<file path="src/rtl/bram_burst_responder.sv">
// Block-fill responder: streams one aligned cache block out of a single-port
// synchronous BRAM (one-cycle read latency), flagging the final word with mem_last.
module bram_burst_responder #(
   parameter int DATA_WIDTH         = 32,
   parameter int ADDR_WIDTH         = 16,
   parameter int BLOCK_OFFSET_WIDTH = 5,
   parameter int WAIT_CYCLES        = 0
) (
   input  logic                  clk,
   input  logic                  rst_n,
   input  logic [ADDR_WIDTH-1:0] mem_addr,
   input  logic                  mem_enable,
   output logic [DATA_WIDTH-1:0] mem_read,
   output logic                  mem_read_valid,
   output logic                  mem_last,
   output logic [ADDR_WIDTH-1:0] bram_addr,
   output logic                  bram_en,
   input  logic [DATA_WIDTH-1:0] bram_dout
);

   localparam logic [BLOCK_OFFSET_WIDTH-1:0] OFF_MAX   = '1;
   localparam logic [7:0]                    WAIT_LOAD = 8'(WAIT_CYCLES);
   localparam logic [ADDR_WIDTH-1:0]         OFF_MASK  = ADDR_WIDTH'((1 << BLOCK_OFFSET_WIDTH) - 1);

   typedef enum logic [2:0] {S_IDLE, S_WAIT, S_ISSUE, S_DRAIN, S_HOLD} state_t;

   state_t                        state, state_next;
   logic [ADDR_WIDTH-1:0]         base;
   logic [BLOCK_OFFSET_WIDTH-1:0] offset;
   logic [7:0]                    wait_cnt;
   logic                          rd_flag, last_flag;
   logic                          accept, issue_fire;

   // Any state except IDLE treats a dropped mem_enable as an abort back to IDLE.
   always_comb begin
      state_next = state;
      accept     = 1'b0;
      issue_fire = 1'b0;
      case (state)
         S_IDLE: begin
            if (mem_enable) begin
               accept     = 1'b1;
               state_next = (WAIT_CYCLES > 0) ? S_WAIT : S_ISSUE;
            end
         end
         S_WAIT: begin
            if (!mem_enable)            state_next = S_IDLE;
            else if (wait_cnt == 8'd1)  state_next = S_ISSUE;
         end
         S_ISSUE: begin
            if (!mem_enable) begin
               state_next = S_IDLE;
            end else begin
               issue_fire = 1'b1;
               if (offset == OFF_MAX) state_next = S_DRAIN;
            end
         end
         S_DRAIN: state_next = mem_enable ? S_HOLD : S_IDLE;
         S_HOLD:  if (!mem_enable) state_next = S_IDLE;
         default: state_next = S_IDLE;
      endcase
   end

   // The offset saturates at the last word so a burst can never wrap into a second pass.
   always_ff @(posedge clk or negedge rst_n) begin
      if (!rst_n) begin
         state     <= S_IDLE;
         base      <= '0;
         offset    <= '0;
         wait_cnt  <= '0;
         rd_flag   <= 1'b0;
         last_flag <= 1'b0;
      end else begin
         state     <= state_next;
         rd_flag   <= issue_fire;
         last_flag <= issue_fire && (offset == OFF_MAX);
         if (accept) begin
            base     <= mem_addr & ~OFF_MASK;
            offset   <= '0;
            wait_cnt <= WAIT_LOAD;
         end else begin
            if (state == S_WAIT) wait_cnt <= wait_cnt - 8'd1;
            if (issue_fire && (offset != OFF_MAX)) offset <= offset + 1'b1;
         end
      end
   end

   assign bram_en        = issue_fire;
   assign bram_addr      = issue_fire ? (base | {{(ADDR_WIDTH-BLOCK_OFFSET_WIDTH){1'b0}}, offset}) : '0;
   // Gating with mem_enable suppresses the in-flight word in the very cycle of an abort.
   assign mem_read_valid = rd_flag & mem_enable;
   assign mem_last       = last_flag & mem_enable;
   assign mem_read       = mem_read_valid ? bram_dout : '0;

endmodule

</file>
<file path="config.mk">
export PLATFORM = ihp-sg13g2
export DESIGN_NAME = bram_burst_responder
export DESIGN_NICKNAME = d
export VERILOG_FILES = /design/src/rtl/bram_burst_responder.sv
export SDC_FILE = /design/constraint.sdc
export NUM_CORES = 1
export LEC_CHECK = 0
export ABC_AREA = 1
export ABC_CLOCK_PERIOD_IN_PS = 1900
export BUFFER_PORTS_ARGS = -buffer_cell sg13g2_buf_2
export CORE_ASPECT_RATIO = 1.25
export CORE_UTILIZATION = 49
export CTS_CLUSTER_DIAMETER = 200
export DETAILED_ROUTE_END_ITERATION = 10
export PLACE_DENSITY = 0.92
export SLEW_MARGIN = 20
export SYNTH_ARGS = -nofsm -noshare
export SYNTH_HDL_FRONTEND = slang
export SYNTH_SLANG_ARGS = --single-unit
</file>
<file path="constraint.sdc">
create_clock -name clk -period 1.9 [get_ports clk]
set_input_delay 0.19 -clock clk [delete_from_list [all_inputs] [get_ports clk]]
set_output_delay 0.19 -clock clk [all_outputs]
set_load 0.05 [all_outputs]
</file>
* Word level (Yosys, flattened, before mapping) *
Index checks and enable logic that the tools add are counted.

word-level totals
  bits in registers = 29
  logic and storage cells = 45
  bits of input ports = 51
  output and inout bits = 51

cells by class
  equality and inequality tests = 11
  $add $sub $neg = 2
  multiplexer cells = 17
  reduce and logical (&&, ||, !) cells = 6
  bitwise operators = 3

operators with widths
  kind                 number
  $mux 32              1
  $mux 3               7
  $mux 16              1
  $mux 8               2
  $or 16x5->16         1
  $pmux 3 s5           1
  $mux 5               2
  $eq 8x1->1 const B   1
  $sub 8x1->8 const B  1
  $eq 3x2->1 const B   2
  $ne 3x3->1 const B   2
  $add 5x1->5 const B  1
  $eq 5x5->1 const B   1
  $ne 5x5->1 const B   1
  $ne 2x2->1 const B   2
  $reduce_and 4->1     1
  $reduce_bool 2->1    2
  $eq 3x1->1 const B   1
  $eq 3x3->1 const B   1
  $logic_not 3->1      1
  $mux 1               3
  $and 1x1->1          2
  $logic_and 1x1->1    2

* Longest topological paths before layout *
  depth in word-level cells = 5
  depth in mapped cells = 8
  depth with buffers taken out = 8

* Worst setup path before layout *
OpenSTA, ideal clock, no wires.

  path type = flip-flop to output port
  start = register state[2]
  end = output bram_addr[10]
  data arrival time = 0.988 ns
  cell stages (with the launch flop) = 6
  buffers on the path = 2
  required time = 1.710 ns
  slack = 0.722 ns
  path through = dfrbpq_1 > nor2_2 > nand3_1 > buf_4 > buf_2 > nor2b_1

between the ends
  word-level cells in the longest chain between the ends = 3

RTL lines
  item                    RTL line  RTL
  from (decl)             27        state_t state, state_next;
  from (signal assigned)  74        state <= state_next;
  $eq 3x2->1              39        case (state)
  $mux 1                  39
  $mux 16                 89        assign bram_addr = issue_fire ? (base | {{(ADDR_WIDTH-BLOCK_OFFSET_WIDTH){1'b0}}, offset}) : '0;
  to (decl)               16        output logic [ADDR_WIDTH-1:0] bram_addr,

Every way passes these cells.

* Worst setup path in the final report *
  start = register state[2]
  end = output bram_addr[3]

The elaborated chain is that of the path after synthesis.

==> out/metrics.cfg <==
[sta]
skew_ns=0.00575
worst_slew_pin_slew_ns=0.277
fmax_mhz=674
final.min_clock_period_ns=1.48
rsz0062_at_grt=false
fanout_violations=0
hold_violations=0
period_share=0.781
timing.final.setup_violations=0
slew_headroom=0.889
slew_violations=0
timing.setup.tns_ns=0

[final_layout]
register_area_mm2=0.00142
area_growth_pct=35.8
fillers=297
final_nets=361
num_antenna_cells=0
multi_input_area_mm2=0.00130
drive_above_1_share=0.373
finish.utilization=0.694
fin_area_mm2=0.00396

[cts]
htreeDepth=3
cts.sink_count=29
post-cts-setup-buffers=0
cts_tree=built
clk_latency_ns=0.21
root_buffer=buf_4
cts-hold-fix-buffers=0
clk_pin_slew_worst_paths_ns=0.03
clk_path_buf_depth=2
cts_made_buffers=9
cts_resized=0

[pwr]
p_per_area_mw_per_mm2=606
power_mw=2.40
p_leak_nw=133
seq_power_share=0.514
switching_share=0.305
p_comb_frac=0.354
ir_worst_vdd_mv=7.79
p_clk_frac=0.132
p_switching_mw=0.730
p_int_mw=1.67

[global_routing]
grt_overflow=0
antenna_found_initial=0
grt_use_total=0.0769
grt_pass1_vias=1578
grt_pass1_wl_mm=10.4
grt_max_degree=9

[route]
drt-initial-drc-count=166
wl_metal3_mm=3.04
top_layer=Metal4
drt-metal2-wl_mm=3.78
dr.pass1.iters=4
drcViolationCount=0
vias=1563
vias_per_cell=5.03
route.metal4.wl_um=184
wl_mm=7.01
avgRoutedWirePerCell_um=22.5
postRouteAntennaNets=0

[die]
die_w_um=104
start_util=0.511
rows=22
chipHeight_um=121
taps=0
io_pins=102
core_area_mm2=0.00571
fp.dieArea_mm2=0.0126

[place]
dpl_cell_area_mm2=0.00381
portBuffers=96
gp_congestion=0.510
hpwlAfterDp_mm=5.96

[critical_path]
cp_max_fo=7
reg2reg_from=state[2]
arrival_ns=1.29
cp-startpoint=state[2]
critPathKind=flip-flop to primary output
start_kind=flip-flop
cp_data_required_time_ns=1.71
cp-end-kind=primary output

[synth]
netlist_area_mm2=0.00292
synth.yosys.warnings=1
syn_nets=247
synth_cell_types=21
ys_ff_latch=29
syn_avg_cell_area_um2=14.9
synth_cells=196
seq_area_frac_synth=0.487

[job]
maxCapViolCount=0

[run_status]
run_status=finished, final reports clean

[min_path]
hp-class=primary input to async pin

## layout by cell type, fill, tap and decap left out, drive strengths merged
| cell type | synthesis | routed |
|---|---|---|
| inv | 22 | 25 |
| nand2 | 29 | 29 |
| nand4 | 3 | 3 |
| a21oi | 9 | 9 |
| nor2b | 45 | 45 |
| nor2 | 25 | 25 |
| and2 | 1 | 1 |
| dfrbpq | 29 | 29 |
| mux2 | 11 | 11 |
| buf | 6 | 118 |
| nand2b | 2 | 2 |
| nand3 | 9 | 9 |
| nor3 | 5 | 5 |
## layout make-up
cell class	count	area share
clock inverters	3	0.00412
inverters	22	0.0330
flip-flops and latches	29	0.359
repair buffers	109	0.244
clock buffers	9	0.0330
multi-input cells	139	0.328
## worst paths after layout
check,endpoint,slack (ns),depth (start not counted)
setup / recovery,bram_addr[3],0.42,5
hold / removal,base[6],0.14,1
setup reg to reg,offset[2],0.59,6
hold reg to reg,wait_cnt[3],0.30,2
max in group asynchronous,offset[4],1.25,3
min in group clk,base[11],0.17,2
## worst max-delay path: stages (launching register included)
cell and delay (ns):
dfrbpq_1 0.23, nor2_2 0.12, nand3_1 0.27, buf_1 0.21, nor2_2 0.09, buf_2 0.16
## registers in the layout, indices dropped and copies added (netlist names)
signal / cells
base: 11
wait_cnt: 8
last_flag: 1
offset: 5
state: 3
rd_flag: 1
## routing by layer
layer   global-route usage  up-vias
Metal5                   0        -
Metal4                   0        0
Metal3               0.115       33
Metal2               0.206      667
Metal1                   -      863
## power by group through the flow
stage | Clock, mW | Sequential [mW] | Combinational, mW
finish | 0.316 | 1.23 | 0.850
global route | 0.345 | 1.25 | 0.918
CTS | 0.321 | 1.23 | 0.849
detailed placement | 0 | 1.24 | 0.838
global placement | 0 | 1.23 | 0.813
floorplan | 0 | 1.21 | 0.651
## synthesized netlist by cell type, drive strengths merged
cell type / instances / area share
nor2b: 45 / 0.14
dfrbpq: 29 / 0.49
nand2: 29 / 0.075
nor2: 25 / 0.067
inv: 22 / 0.045
mux2: 11 / 0.068
a21oi: 9 / 0.028
nand3: 9 / 0.028
buf: 6 / 0.024
nor3: 5 / 0.018
nand4: 3 / 0.011
nand2b: 2 / 0.0062
and2: 1 / 0.0031
## kinds of logic (layout without fill, tap and decap cells)
kind of cell / after synthesis / after routing / synth area share
simple gates: 119 / 119 / 0.348
compound gates: 9 / 9 / 0.0280
buf+inv: 28 / 143 / 0.0684
mux: 11 / 11 / 0.0684
flops: 29 / 29 / 0.487
## per-stage QoR
stage          setup WS, ns  std cells  hold WS [ns]
3_3_place_gp          0.577        299         0.290
4_1_cts               0.405        311         0.139
2_1_floorplan         0.722        196         0.276
5_1_grt               0.289        311         0.133
6_report              0.416        311         0.144
3_5_place_dp          0.559        299         0.295
Note: power is estimated with default switching activity, not from simulation.
